File: config.mk
export PLATFORM = asap7
export DESIGN_NAME = address_range_decoder_multi
export DESIGN_NICKNAME = d
export VERILOG_FILES = /design/src/rtl/address_range_decoder_multi_pkg.sv /design/src/rtl/address_range_compare.sv /design/src/rtl/address_range_decoder_multi.sv
export SDC_FILE = /design/constraint.sdc
export NUM_CORES = 1
export LEC_CHECK = 0
export CAP_MARGIN = 20
export CORE_AREA = 1 1 18.1 18.3
export CORNER = TC
export DETAILED_ROUTE_END_ITERATION = 16
export DIE_AREA = 0 0 19.1 19.3
export DONT_BUFFER_PORTS = 1
export GPL_TIMING_DRIVEN = 0
export PLACE_DENSITY_LB_ADDON = 0.3
export SLEW_MARGIN = 20
export SYNTH_ARGS = -nofsm -noshare
export SYNTH_HDL_FRONTEND = slang
export SYNTH_SLANG_ARGS = --single-unit
File: constraint.sdc
# times in ps, capacitances in fF
create_clock -name clock -period 340 [get_ports clock]
set_clock_uncertainty 20 [all_clocks]
set_input_delay 85 -clock clock [delete_from_list [all_inputs] [get_ports clock]]
set_output_delay 85 -clock clock [all_outputs]
set_load 1 [all_outputs]
File: src/rtl/address_range_decoder_multi_pkg.sv
// Shared types and helpers for the programmable multi-range address decoder.
package address_range_decoder_multi_pkg;

  // Address width the range-entry struct is built for; the top checks its ADDR_WIDTH against it.
  localparam int unsigned ARD_ADDR_WIDTH = 12;

  // Writes addressed to an entry index >= RANGE_COUNT are silently dropped.
  localparam bit ARD_DROP_OOR_CFG_WRITE = 1'b1;

  // One programmable range: inclusive [base, bound], active only when enable is set.
  typedef struct packed {
    logic [ARD_ADDR_WIDTH-1:0] base;
    logic [ARD_ADDR_WIDTH-1:0] bound;
    logic                      enable;
  } range_entry_t;

  // Ceiling log2, used to sanity-check INDEX_WIDTH against RANGE_COUNT.
  function automatic int unsigned ard_clog2(input int unsigned n);
    int unsigned r;
    r = 0;
    for (int unsigned v = (n > 0) ? n - 1 : 0; v > 0; v = v >> 1) begin
      r++;
    end
    return r;
  endfunction

endpackage

File: src/rtl/address_range_compare.sv
// Single-range membership test: enable && base <= addr <= bound, unsigned, no wrap.
module address_range_compare #(
  parameter int unsigned ADDR_WIDTH = 12
) (
  input  logic [ADDR_WIDTH-1:0] addr_i,
  input  logic [ADDR_WIDTH-1:0] base_i,
  input  logic [ADDR_WIDTH-1:0] bound_i,
  input  logic                  enable_i,
  output logic                  hit_c
);

  // An inverted range (base > bound) can never satisfy both compares.
  assign hit_c = enable_i && (base_i <= addr_i) && (addr_i <= bound_i);

endmodule

File: src/rtl/address_range_decoder_multi.sv
// Programmable multi-range address decoder, 2-stage pipeline (compare, then encode).
// Optional miss counter enabled by defining ADDR_RANGE_DECODER_MISS_COUNT_EN.
module address_range_decoder_multi
  import address_range_decoder_multi_pkg::*;
#(
  parameter int unsigned ADDR_WIDTH       = 12,
  parameter int unsigned RANGE_COUNT      = 4,
  parameter int unsigned INDEX_WIDTH      = 2,
  parameter int unsigned MISS_COUNT_WIDTH = 16
) (
  input  logic                   clock,
  input  logic                   clear,
  input  logic                   cfg_wren,
  input  logic [INDEX_WIDTH-1:0] cfg_index,
  input  logic [ADDR_WIDTH-1:0]  cfg_base,
  input  logic [ADDR_WIDTH-1:0]  cfg_bound,
  input  logic                   cfg_enable,
  input  logic                   in_valid,
  input  logic [ADDR_WIDTH-1:0]  in_addr,
  output logic                   out_valid,
  output logic [RANGE_COUNT-1:0] out_hit_vector,
  output logic [INDEX_WIDTH-1:0] out_hit_index,
  output logic                   out_miss
`ifdef ADDR_RANGE_DECODER_MISS_COUNT_EN
  ,
  output logic [MISS_COUNT_WIDTH-1:0] miss_count
`endif
);

  // Elaboration-time parameter sanity checks.
  if (ADDR_WIDTH != ARD_ADDR_WIDTH) begin : g_bad_addr_width
    $error("ADDR_WIDTH must match the range entry struct width");
  end
  if (RANGE_COUNT < 2) begin : g_bad_range_count
    $error("RANGE_COUNT must be at least 2");
  end
  if (INDEX_WIDTH != ard_clog2(RANGE_COUNT)) begin : g_bad_index_width
    $error("INDEX_WIDTH must equal clog2(RANGE_COUNT)");
  end
  if (MISS_COUNT_WIDTH < 1) begin : g_bad_miss_width
    $error("MISS_COUNT_WIDTH must be at least 1");
  end
  if (!ARD_DROP_OOR_CFG_WRITE) begin : g_bad_policy
    $error("only the drop policy for out-of-range config writes is implemented");
  end

  range_entry_t [RANGE_COUNT-1:0] entry_q, entry_d;
  logic [RANGE_COUNT-1:0]         hit_c;

  logic                   s1_valid_q, s1_valid_d;
  logic [RANGE_COUNT-1:0] s1_hit_q, s1_hit_d;

  logic                   out_valid_q, out_valid_d;
  logic [RANGE_COUNT-1:0] out_hv_q, out_hv_d;
  logic [INDEX_WIDTH-1:0] out_idx_q, out_idx_d;
  logic                   out_miss_q, out_miss_d;

  // Config write: only the entry whose index matches is replaced; out-of-range indices match none.
  always_comb begin
    entry_d = entry_q;
    if (cfg_wren) begin
      for (int unsigned i = 0; i < RANGE_COUNT; i++) begin
        if (cfg_index == INDEX_WIDTH'(i)) begin
          entry_d[i].base   = cfg_base;
          entry_d[i].bound  = cfg_bound;
          entry_d[i].enable = cfg_enable;
        end
      end
    end
  end

  // One comparator per range, all looking at the entries as they stood before this edge.
  for (genvar g = 0; g < RANGE_COUNT; g++) begin : g_cmp
    address_range_compare #(
      .ADDR_WIDTH(ADDR_WIDTH)
    ) u_cmp (
      .addr_i  (in_addr),
      .base_i  (entry_q[g].base),
      .bound_i (entry_q[g].bound),
      .enable_i(entry_q[g].enable),
      .hit_c   (hit_c[g])
    );
  end

  // Stage-1 capture and stage-2 encode: lowest set bit wins, zeroed outputs when not valid.
  always_comb begin
    s1_valid_d  = in_valid;
    s1_hit_d    = hit_c;
    out_valid_d = s1_valid_q;
    out_hv_d    = s1_valid_q ? s1_hit_q : '0;
    out_idx_d   = '0;
    out_miss_d  = s1_valid_q && (s1_hit_q == '0);
    for (int unsigned k = 0; k < RANGE_COUNT; k++) begin
      if (out_hv_d[RANGE_COUNT-1-k]) begin
        out_idx_d = INDEX_WIDTH'(RANGE_COUNT-1-k);
      end
    end
  end

  // Entry table and pipeline registers; clear wipes everything and ignores inputs.
  always_ff @(posedge clock) begin
    if (clear) begin
      entry_q     <= '0;
      s1_valid_q  <= 1'b0;
      s1_hit_q    <= '0;
      out_valid_q <= 1'b0;
      out_hv_q    <= '0;
      out_idx_q   <= '0;
      out_miss_q  <= 1'b0;
    end else begin
      entry_q     <= entry_d;
      s1_valid_q  <= s1_valid_d;
      s1_hit_q    <= s1_hit_d;
      out_valid_q <= out_valid_d;
      out_hv_q    <= out_hv_d;
      out_idx_q   <= out_idx_d;
      out_miss_q  <= out_miss_d;
    end
  end

  assign out_valid      = out_valid_q;
  assign out_hit_vector = out_hv_q;
  assign out_hit_index  = out_idx_q;
  assign out_miss       = out_miss_q;

`ifdef ADDR_RANGE_DECODER_MISS_COUNT_EN
  logic [MISS_COUNT_WIDTH-1:0] miss_cnt_q, miss_cnt_d;

  // Saturating count of valid misses, advanced on the same edge stage 2 registers the miss.
  always_comb begin
    miss_cnt_d = miss_cnt_q;
    if (out_valid_d && out_miss_d && (miss_cnt_q != '1)) begin
      miss_cnt_d = miss_cnt_q + MISS_COUNT_WIDTH'(1);
    end
  end

  // Miss counter register.
  always_ff @(posedge clock) begin
    if (clear) begin
      miss_cnt_q <= '0;
    end else begin
      miss_cnt_q <= miss_cnt_d;
    end
  end

  assign miss_count = miss_cnt_q;
`endif

endmodule
* Yosys cells after proc, flatten, opt, wreduce, memory -nomap -nowiden
Index checks and enable logic that the tools add are counted.
** Storage, ports and cells
- Register bits after elaboration :: 113
- Input port bits :: 43
- Output and inout port bits :: 8
- Logic and storage cells :: 51
** Cells by class
- $lt $le $gt $ge :: 8
- Equality and inequality tests :: 3
- Multiplexer cells :: 4
- Reductions and logical operators :: 17
** Operator list (count)
- $le A12 B12 Y1 :: 8
- $logic_and A1 B1 Y1 :: 9
- $reduce_and A2 Y1 :: 4
- $eq A2 B2 Y1 const B :: 2
- $logic_not A4 Y1 :: 1
- $mux W2 :: 2
- $mux W4 :: 1
- $reduce_or A3 Y1 :: 1
- $eq A2 B1 Y1 const B :: 1
- $logic_not A2 Y1 :: 1
- $reduce_or A2 Y1 :: 1
- $mux W1 :: 1

* Depth between registers and ports, before layout
Gate-level depths: netlist of run 1.
- Depth after elaboration :: 4
- Mapped depth :: 8
- Depth with buffers taken out :: 6

* Hierarchy
From an unflattened synthesis of run 1, not the netlist that was laid out.
** Second synthesis, totals
- Cells, all modules :: 866
- Area total of the unflattened synthesis :: 105.063 um^2
** Modules (own cells, without submodules)
- address_range_decoder_multi :: times used 1, cells each 518, area an instance 67.272 um^2, sequential area each 32.951 um^2
- address_range_compare :: times used 4, cells each 87, area an instance 9.448 um^2, sequential area each 0.000 um^2

* Least setup slack after synthesis of run 1
Ideal clock, no wire load.
- Path type :: input-to-reg
- Start :: input in_addr[8]
- End :: register s1_hit_q[0]
- Data arrival time :: 279.5 ps
- Setup slack :: 23.1 ps
- Cell stages on the path :: 8
- Path buffers :: 2
- Cell sequence :: BUFx6f > BUFx6f > XOR2x2 > OAI21x1 > OR5x1 > INVx1 > AND5x1 > OA22x2
** Between the ends
- Cells in the longest elaborated chain, start to end :: 3
- Elaborated cells between the ends (all ways) :: 4
- Classes of those cells :: order compare (2); reduce/logical (2)
** Ends and longest elaborated chain
- from (decl) :: line address_range_decoder_multi.sv:19 : input logic [ADDR_WIDTH-1:0] in_addr,
- $le A12 B12 Y1 :: line address_range_compare.sv:13 : assign hit_c = enable_i && (base_i <= addr_i) && (addr_i <= bound_i);
- $logic_and A1 B1 Y1 :: line address_range_compare.sv:13
- $logic_and A1 B1 Y1 * :: line address_range_compare.sv:13
- to (signal assigned) :: line address_range_decoder_multi.sv:113 : s1_hit_q <= s1_hit_d;
- to (decl) :: line address_range_decoder_multi.sv:51 : logic [RANGE_COUNT-1:0] s1_hit_q, s1_hit_d;
Mark *: on every way between the ends. The rest lies on a longest branch, timed or not.
A chain may end at the register's enable or synchronous reset.

* Final worst setup path of run 1
- Start :: register entry_q[62] in the netlist's numbering
- End :: register s1_hit_q[2]
** Between the ends
- Cells in the longest elaborated chain, start to end :: 2
** Ends and longest elaborated chain
- from (decl) :: line address_range_decoder_multi.sv:47 : range_entry_t [RANGE_COUNT-1:0] entry_q, entry_d;
- from (signal assigned) :: line address_range_decoder_multi.sv:111 : entry_q <= entry_d;
- $le A12 B12 Y1 :: line address_range_compare.sv:13
- $logic_and A1 B1 Y1 :: line address_range_compare.sv:13
No other way between the ends.

==> run_results.csv, run 1 <==
group,metric,value,unit
floorplan,die_w,19.1,microns
floorplan,die_area,369,sq um
final_layout,area_delta_synth_final,13.1,%
logic_synthesis,synth-simple-area-share,19.5,%
clock_tree,htree_levels,4,
floorplan,core,290,sq um
setup_path,critPathCaptureType,"flop",
hold_path,hp-start,"clear",
setup_path,crit_type,"reg2reg",
routing,routed_via_density,7.70,
setup_path,required,389,ps
logic_synthesis,synth_xor_area_share,13.9,%
logic_synthesis,synth-main-ff-cell,"DFFHQNx1",
setup_path,cp_max_fo,3,
setup_path,rr_endpoint,"s1_hit_q[2]",
logic_synthesis,synth-compound-area-share,19.4,%
sta,drv_slew,0,
setup_path,reg2reg_from,"entry_q[62]",
routing,via_count,6587,
logic_synthesis,ys_warn_count,1,
pwr,peakVddDrop,4140,uV
grt,grt_pass1_vias,5910,
clock_tree,cts_hold_buf,28,
job,maxCapViolCount,0,
sta,rsz0062_at_grt,"no",
logic_synthesis,synth.yosys.seq_area_share,34.9,%
grt,grtUsageTotal,8.05,%
sta,setup_viol,0,
pwr,p_per_area,11300,nW/um^2
setup_path,crit_arrival,347,ps
final_layout,layout-drive-gt1-share,54.5,%
routing,ant_nets,0,
final_layout,final_cell_area,107,sq um
clock_tree,cts_resized,0,
place,place_hpwl,1.79,mm
grt,grt_pass1_wl,3.53,mm
final_layout,fill_cells,1403,
floorplan,dieHeight,19.3,microns
logic_synthesis,synth-seq-cells,113,
setup_path,r2r_slack,41,ps
place,dp_cells,796,
sta,maxSlewHeadroom,74.0,%
final_layout,regArea,33.0,sq um
floorplan,row_count,63,
setup_path,r2r_cells,6,
setup_path,critPathLaunchType,"flop",
routing,drt-pass1-iter-count,4,
clock_tree,path_clk_slew,16,ps
clock_tree,cts_buffer_depth,2,
place,gp_congestion,0.579,
final_layout,multi_input_comb_area,55.5,sq um
hold_path,min_to,"s1_hit_q[2]",
grt,overflow,0,
routing,drt_iter0_drc,134,
status,outcome,"complete, no violations",
logic_synthesis,async_reset_ff_share,0,%
final_layout,diodes,0,
logic_synthesis,synthDistinctLibCells,35,
logic_synthesis,synth_adder_area_share,5.98,%
clock_tree,clk_latency,86,ps
final_layout,nNetsFinal,760,
clock_tree,clock_sinks,113,
floorplan,initial_core_util,32.5,%
final_layout,utilization,36.8,%
pwr,power,1.20,mW
hold_path,hold_class,"in2reg",
routing,drcViolationCount,0,
sta,worstMarginPinSlew,83.1,ps
logic_synthesis,synthesis.area,94.3,sq um
logic_synthesis,synth_comb_area_leader,"simple AND/OR/NAND/NOR gates",
place,io_buffers,0,
clock_tree,root_buffer,"BUFx4",
clock_tree,cts_buffers,17,
grt,grt_max_degree,17,
final_layout,instances_no_fill,856,
routing,wl_per_cell,2.82,microns
logic_synthesis,synth.net_count,713,
logic_synthesis,syn_inst,670,
clock_tree,cts_tree,"built",
clock_tree,postCtsSetupBuffers,0,
logic_synthesis,syn_avg_cell_area,0.141,sq um
floorplan,io-pin-count,51,
hold_path,holdPathStages,3,
pwr,leakage,93.4,nW
sta,post-route-period-util,87.9,%
place,postPlaceCellArea,98.0,sq um
sta,period_minus_slack,299,ps
routing,wl,2.42,mm
sta,hold_viol_final,0,
sta,fmax,3.35,GHz
-- worst max-delay path: stages (launching register included) --
cell and delay (ps):
DFFHQNx1 63, XOR2x2 40, AND4x1 36, AND5x1 48
INVx1 12, OR5x1 46, AOI22x1 18
-- layout by cell type, fill, tap and decap left out, drive strengths merged, types with 7 or more instances in the layout --
cell,instances
DFFHQN,113
OA211,112
NAND2,109
BUF,104
XOR2,51
MAJ,43
XNOR2,30
INV,30
AND2,21
OR2,17
AO21,14
OR3,12
OA22,11
AND4,10
OR4,10
NOR2,7
-- per-layer routing --
metal,GRT usage [%],wire length [microns]
M6,0,0
M5,1.55,39
M2,20.2,1070
M4,2.19,194
M3,15.2,1110
M7,0,0
-- layout make-up --
type | count | share of cell area [%]
Buffer | 53 | 4.65
Sequential cell | 113 | 30.9
Tap cell | 126 | 3.44
Clock buffer | 23 | 5.40
Clock inverter | 9 | 0.820
Multi-Input combinational cell | 483 | 52.0
Inverter | 21 | 0.861
Timing Repair Buffer | 28 | 1.91
-- how the worst max path moves through the flow --
stage                             end        start  depth (start not counted)  slack, ps
final                     s1_hit_q[2]  entry_q[62]                          6         41
after global routing      s1_hit_q[2]  entry_q[60]                          6         37
after CTS                 s1_hit_q[2]  entry_q[62]                          6         45
after detailed placement  s1_hit_q[0]  in_addr[10]                          7         -5
after global placement    s1_hit_q[0]  in_addr[10]                          7         -5
after floorplan           s1_hit_q[0]   in_addr[8]                          8         23
-- synthesized netlist by cell type (6+ instances only) --
| master | number | area, sq um |
|---|---|---|
| OR4x1 | 9 | 0.919 |
| MAJx2 | 43 | 5.64 |
| OR3x1 | 12 | 1.05 |
| NOR2x1 | 7 | 0.612 |
| AO21x1 | 14 | 1.22 |
| BUFx2 | 36 | 2.62 |
| OR2x2 | 17 | 1.49 |
| BUFx6f | 7 | 1.02 |
| AND3x1 | 6 | 0.525 |
| NAND2x1 | 109 | 9.54 |
| AND5x1 | 6 | 0.700 |
| XOR2x2 | 50 | 8.02 |
| AND2x2 | 21 | 1.84 |
| XNOR2x1 | 6 | 1.05 |
| INVx1 | 21 | 0.919 |
| XNOR2x2 | 24 | 3.85 |
| OA21x2 | 6 | 0.612 |
| OA211x2 | 112 | 13.1 |
| AND4x1 | 10 | 1.02 |
| DFFHQNx1 | 113 | 33.0 |
| OA22x2 | 11 | 1.60 |
-- cells by family (layout without fill, tap and decap cells) --
group / count (synthesis) / in the layout
adders and majority gates: 43 / 43
and+or+nand+nor: 203 / 203
AOI/OAI and AO/OA: 156 / 156
xor gates and xnor gates: 81 / 81
buffers and inverters: 74 / 134
DFF: 113 / 113
-- through the flow --
step                      worst slack (ps)  TNS, ps  hold slack (ps)
after floorplan                       23.1        0             36.8
after global placement               -5.26    -5.90             40.4
after global routing                  36.5        0             7.23
final                                 41.1        0             10.6
after CTS                             44.9        0             8.12
after detailed placement             -5.10    -5.63             42.2
-- registers in the layout, summed over array words and instances (netlist names) --
signal / flops
out_hit_index: 2
entry_q: 100
s1_hit_q: 4
out_miss: 1
out_valid: 1
out_valid_d: 1
out_hit_vector: 4
-- where the power goes --
| group | total, mW | internal (mW) | switching, mW |
|---|---|---|---|
| Combinational | 0.183 | 0.104 | 0.0793 |
| Sequential | 0.441 | 0.420 | 0.0209 |
| Clock | 0.577 | 0.379 | 0.198 |
| Total | 1.20 | 0.903 | 0.298 |
No activity file was read; power rests on OpenSTA's default activity.
==> run 2: changes to the inputs <==
--- a/config.mk
+++ b/config.mk
@@ -12,7 +12,7 @@
 export DIE_AREA = 0 0 19.1 19.3
 export DONT_BUFFER_PORTS = 1
 export GPL_TIMING_DRIVEN = 0
-export PLACE_DENSITY_LB_ADDON = 0.3
+export PLACE_DENSITY = 0.53
 export SLEW_MARGIN = 20
 export SYNTH_ARGS = -nofsm -noshare
 export SYNTH_HDL_FRONTEND = slang
==> run 2 against run 1 <==
  * Power decreased by 0.84%
  * Cell area decreased by 0.14%
  * Global-route usage increased by 0.16 points
  * Combinational power about the same
  * Clock-buffer cell count decreased by 1
  * Die area unchanged
  * Routed wire length increased by 2.9%
  * Critical path type unchanged
==> run_results.csv, run 2 (synthesis results as in run 1) <==
group,metric,value,unit
floorplan,row_count,63,
sta,worstMarginPinSlew,78.5,ps
final_layout,layout_common_cells,"113 x DFFHQNx1, 112 x OA211x2, 109 x NAND2x1",
pwr,leakage,93.1,nW
sta,fmax,3.36,GHz
final_layout,diodes,0,
status,outcome,"complete, no violations",
grt,overflow,0,
grt,grtUsageTotal,8.21,%
setup_path,critPathMaxStageDelay,63,ps
clock_tree,root_buffer,"BUFx4",
pwr,peakVddDrop,4530,uV
routing,routed_via_density,7.92,
pwr,combinationalPowerShare,15.5,%
place,gp_congestion,0.596,
sta,rsz0062_at_grt,"no",
setup_path,r2r_cells,6,
routing,drt_iter0_drc,178,
sta,setup_viol,0,
pwr,p_clk_share,47.5,%
floorplan,die_w,19.1,microns
setup_path,crit_slowest_cell,"DFFHQNx1",
clock_tree,htree_levels,4,
setup_path,r2r_slack,42,ps
clock_tree,cts_tree,"built",
floorplan,core,290,sq um
routing,via_count,6777,
place,pre_cts_slack,-5.37,ps
final_layout,regMostFlops,"entry_q",
final_layout,fill_cells,1323,
pwr,p_int,0.891,mW
place,place_hpwl,1.85,mm
pwr,power,1.19,mW
setup_path,required,389,ps
setup_path,rr_endpoint,"s1_hit_q[0]",
place,dp_cells,796,
grt,top_usage_layer,"M2",
clock_tree,cts_resized,0,
grt,grtUsagem2,19.7,%
floorplan,dieHeight,19.3,microns
pwr,power.switching,0.299,mW
sta,period_minus_slack,298,ps
routing,ant_nets,0,
final_layout,final_cell_area,107,sq um
hold_path,hold_class,"in2reg",
job,maxCapViolCount,0,
grt,grt_pass1_wl,3.60,mm
clock_tree,postCtsSetupBuffers,0,
floorplan,initial_core_util,32.5,%
clock_tree,cts_hold_buf,28,
routing,drt-pass1-iter-count,3,
routing,wl_per_cell,2.91,microns
setup_path,crit_arrival,347,ps
grt,grtUsagem3,16.0,%
setup_path,critPathLaunchType,"flop",
pwr,p_per_area,11200,nW/um^2
grt,grt_use_m4,2.71,%
sta,post-route-period-util,87.6,%
place,io_buffers,0,
grt,grt_pass1_vias,6071,
setup_path,reg2reg_from,"entry_q[19]",
sta,maxSlewHeadroom,75.5,%
final_layout,layout-drive-gt1-share,54.5,%
setup_path,crit_type,"reg2reg",
setup_path,cp.buffers_inverters,1,
pwr,power_frac_seq,37.0,%
final_layout,layout_commonest_cell,"DFFHQNx1",
final_layout,instances_no_fill,856,
clock_tree,cts_buffer_depth,2,
final_layout,nNetsFinal,760,
final_layout,area_delta_synth_final,12.9,%
clock_tree,clock_sinks,113,
hold_path,hp-start,"clear",
final_layout,largest_reg_flops,100,
clock_tree,cts_buffers,17,
clock_tree,clk_latency,84,ps
pwr,swShare,25.1,%
hold_path,holdPathStages,3,
sta,hold_viol_final,0,
place,postPlaceCellArea,98.0,sq um
floorplan,die_area,369,sq um
setup_path,cp_top_family,"simple AND/OR/NAND/NOR gates",
sta,final.setup.worst_slack,42.1,ps
clock_tree,path_clk_slew,16,ps
setup_path,path_cells,"XNOR2x2 -> OR3x1 -> OR5x1 -> INVx1 -> AND5x1 -> OA22x2",
routing,wl,2.49,mm
hold_path,min_to,"s1_hit_q[2]",
sta,drv_slew,0,
final_layout,utilization,36.7,%
routing,drcViolationCount,0,
floorplan,io-pin-count,51,
grt,grt_max_degree,17,
setup_path,cp_max_fo,3,
setup_path,critPathCaptureType,"flop",
sta,final.setup.tns,0,ps
sta,holdWs,9.39,ps
run 2: changes by cell type in the layout (fill, tap and decap cells not counted):
cell / change
BUFx10: -1
INVx3: +1
INVx5: +1
INVx6: -1
run 2: area by class of cell:
type,instances,area [sq um],share of cell area [%]
Clock buffer,22,5.55,5.21
Clock inverter,10,0.933,0.876
Timing Repair Buffer,28,2.04,1.92
Inverter,21,0.919,0.862
Sequential cell,113,33.0,30.9
Multi-Input combinational cell,483,55.5,52.1
Buffer,53,4.96,4.65
Tap cell,126,3.67,3.45
run 2: per-layer routing:
metal / part of all wire, % / wire [microns]
M2: 43 / 1070
M3: 47 / 1160
M4: 8.4 / 209
M5: 1.9 / 47
M6: 0 / 0
M7: 0 / 0
run 2: worst max path at each step:
stage | start | end | slack (ps) | cells past startpoint
global route | entry_q[74] | s1_hit_q[2] | 34 | 5
CTS | entry_q[19] | s1_hit_q[0] | 42 | 6
detailed placement | in_addr[9] | s1_hit_q[0] | -5 | 7
finish | entry_q[19] | s1_hit_q[0] | 42 | 6
global placement | in_addr[9] | s1_hit_q[0] | -5 | 7
floorplan | in_addr[8] | s1_hit_q[0] | 23 | 8
run 2: power groups by stage:
stage	registers (mW)	logic, mW	clock network [mW]
2_1_floorplan	0.450	0.154	0
3_3_place_gp	0.452	0.172	0
3_5_place_dp	0.453	0.173	0
4_1_cts	0.441	0.184	0.567
5_1_grt	0.442	0.192	0.580
6_report	0.441	0.184	0.565
run 2: worst register-to-register path, stage delays in order, from the launching register on:
cell and delay [ps]:
DFFHQNx1 63, XNOR2x2 43, OR3x1 27, OR5x1 56, INVx1 14, AND5x1 36, OA22x2 24
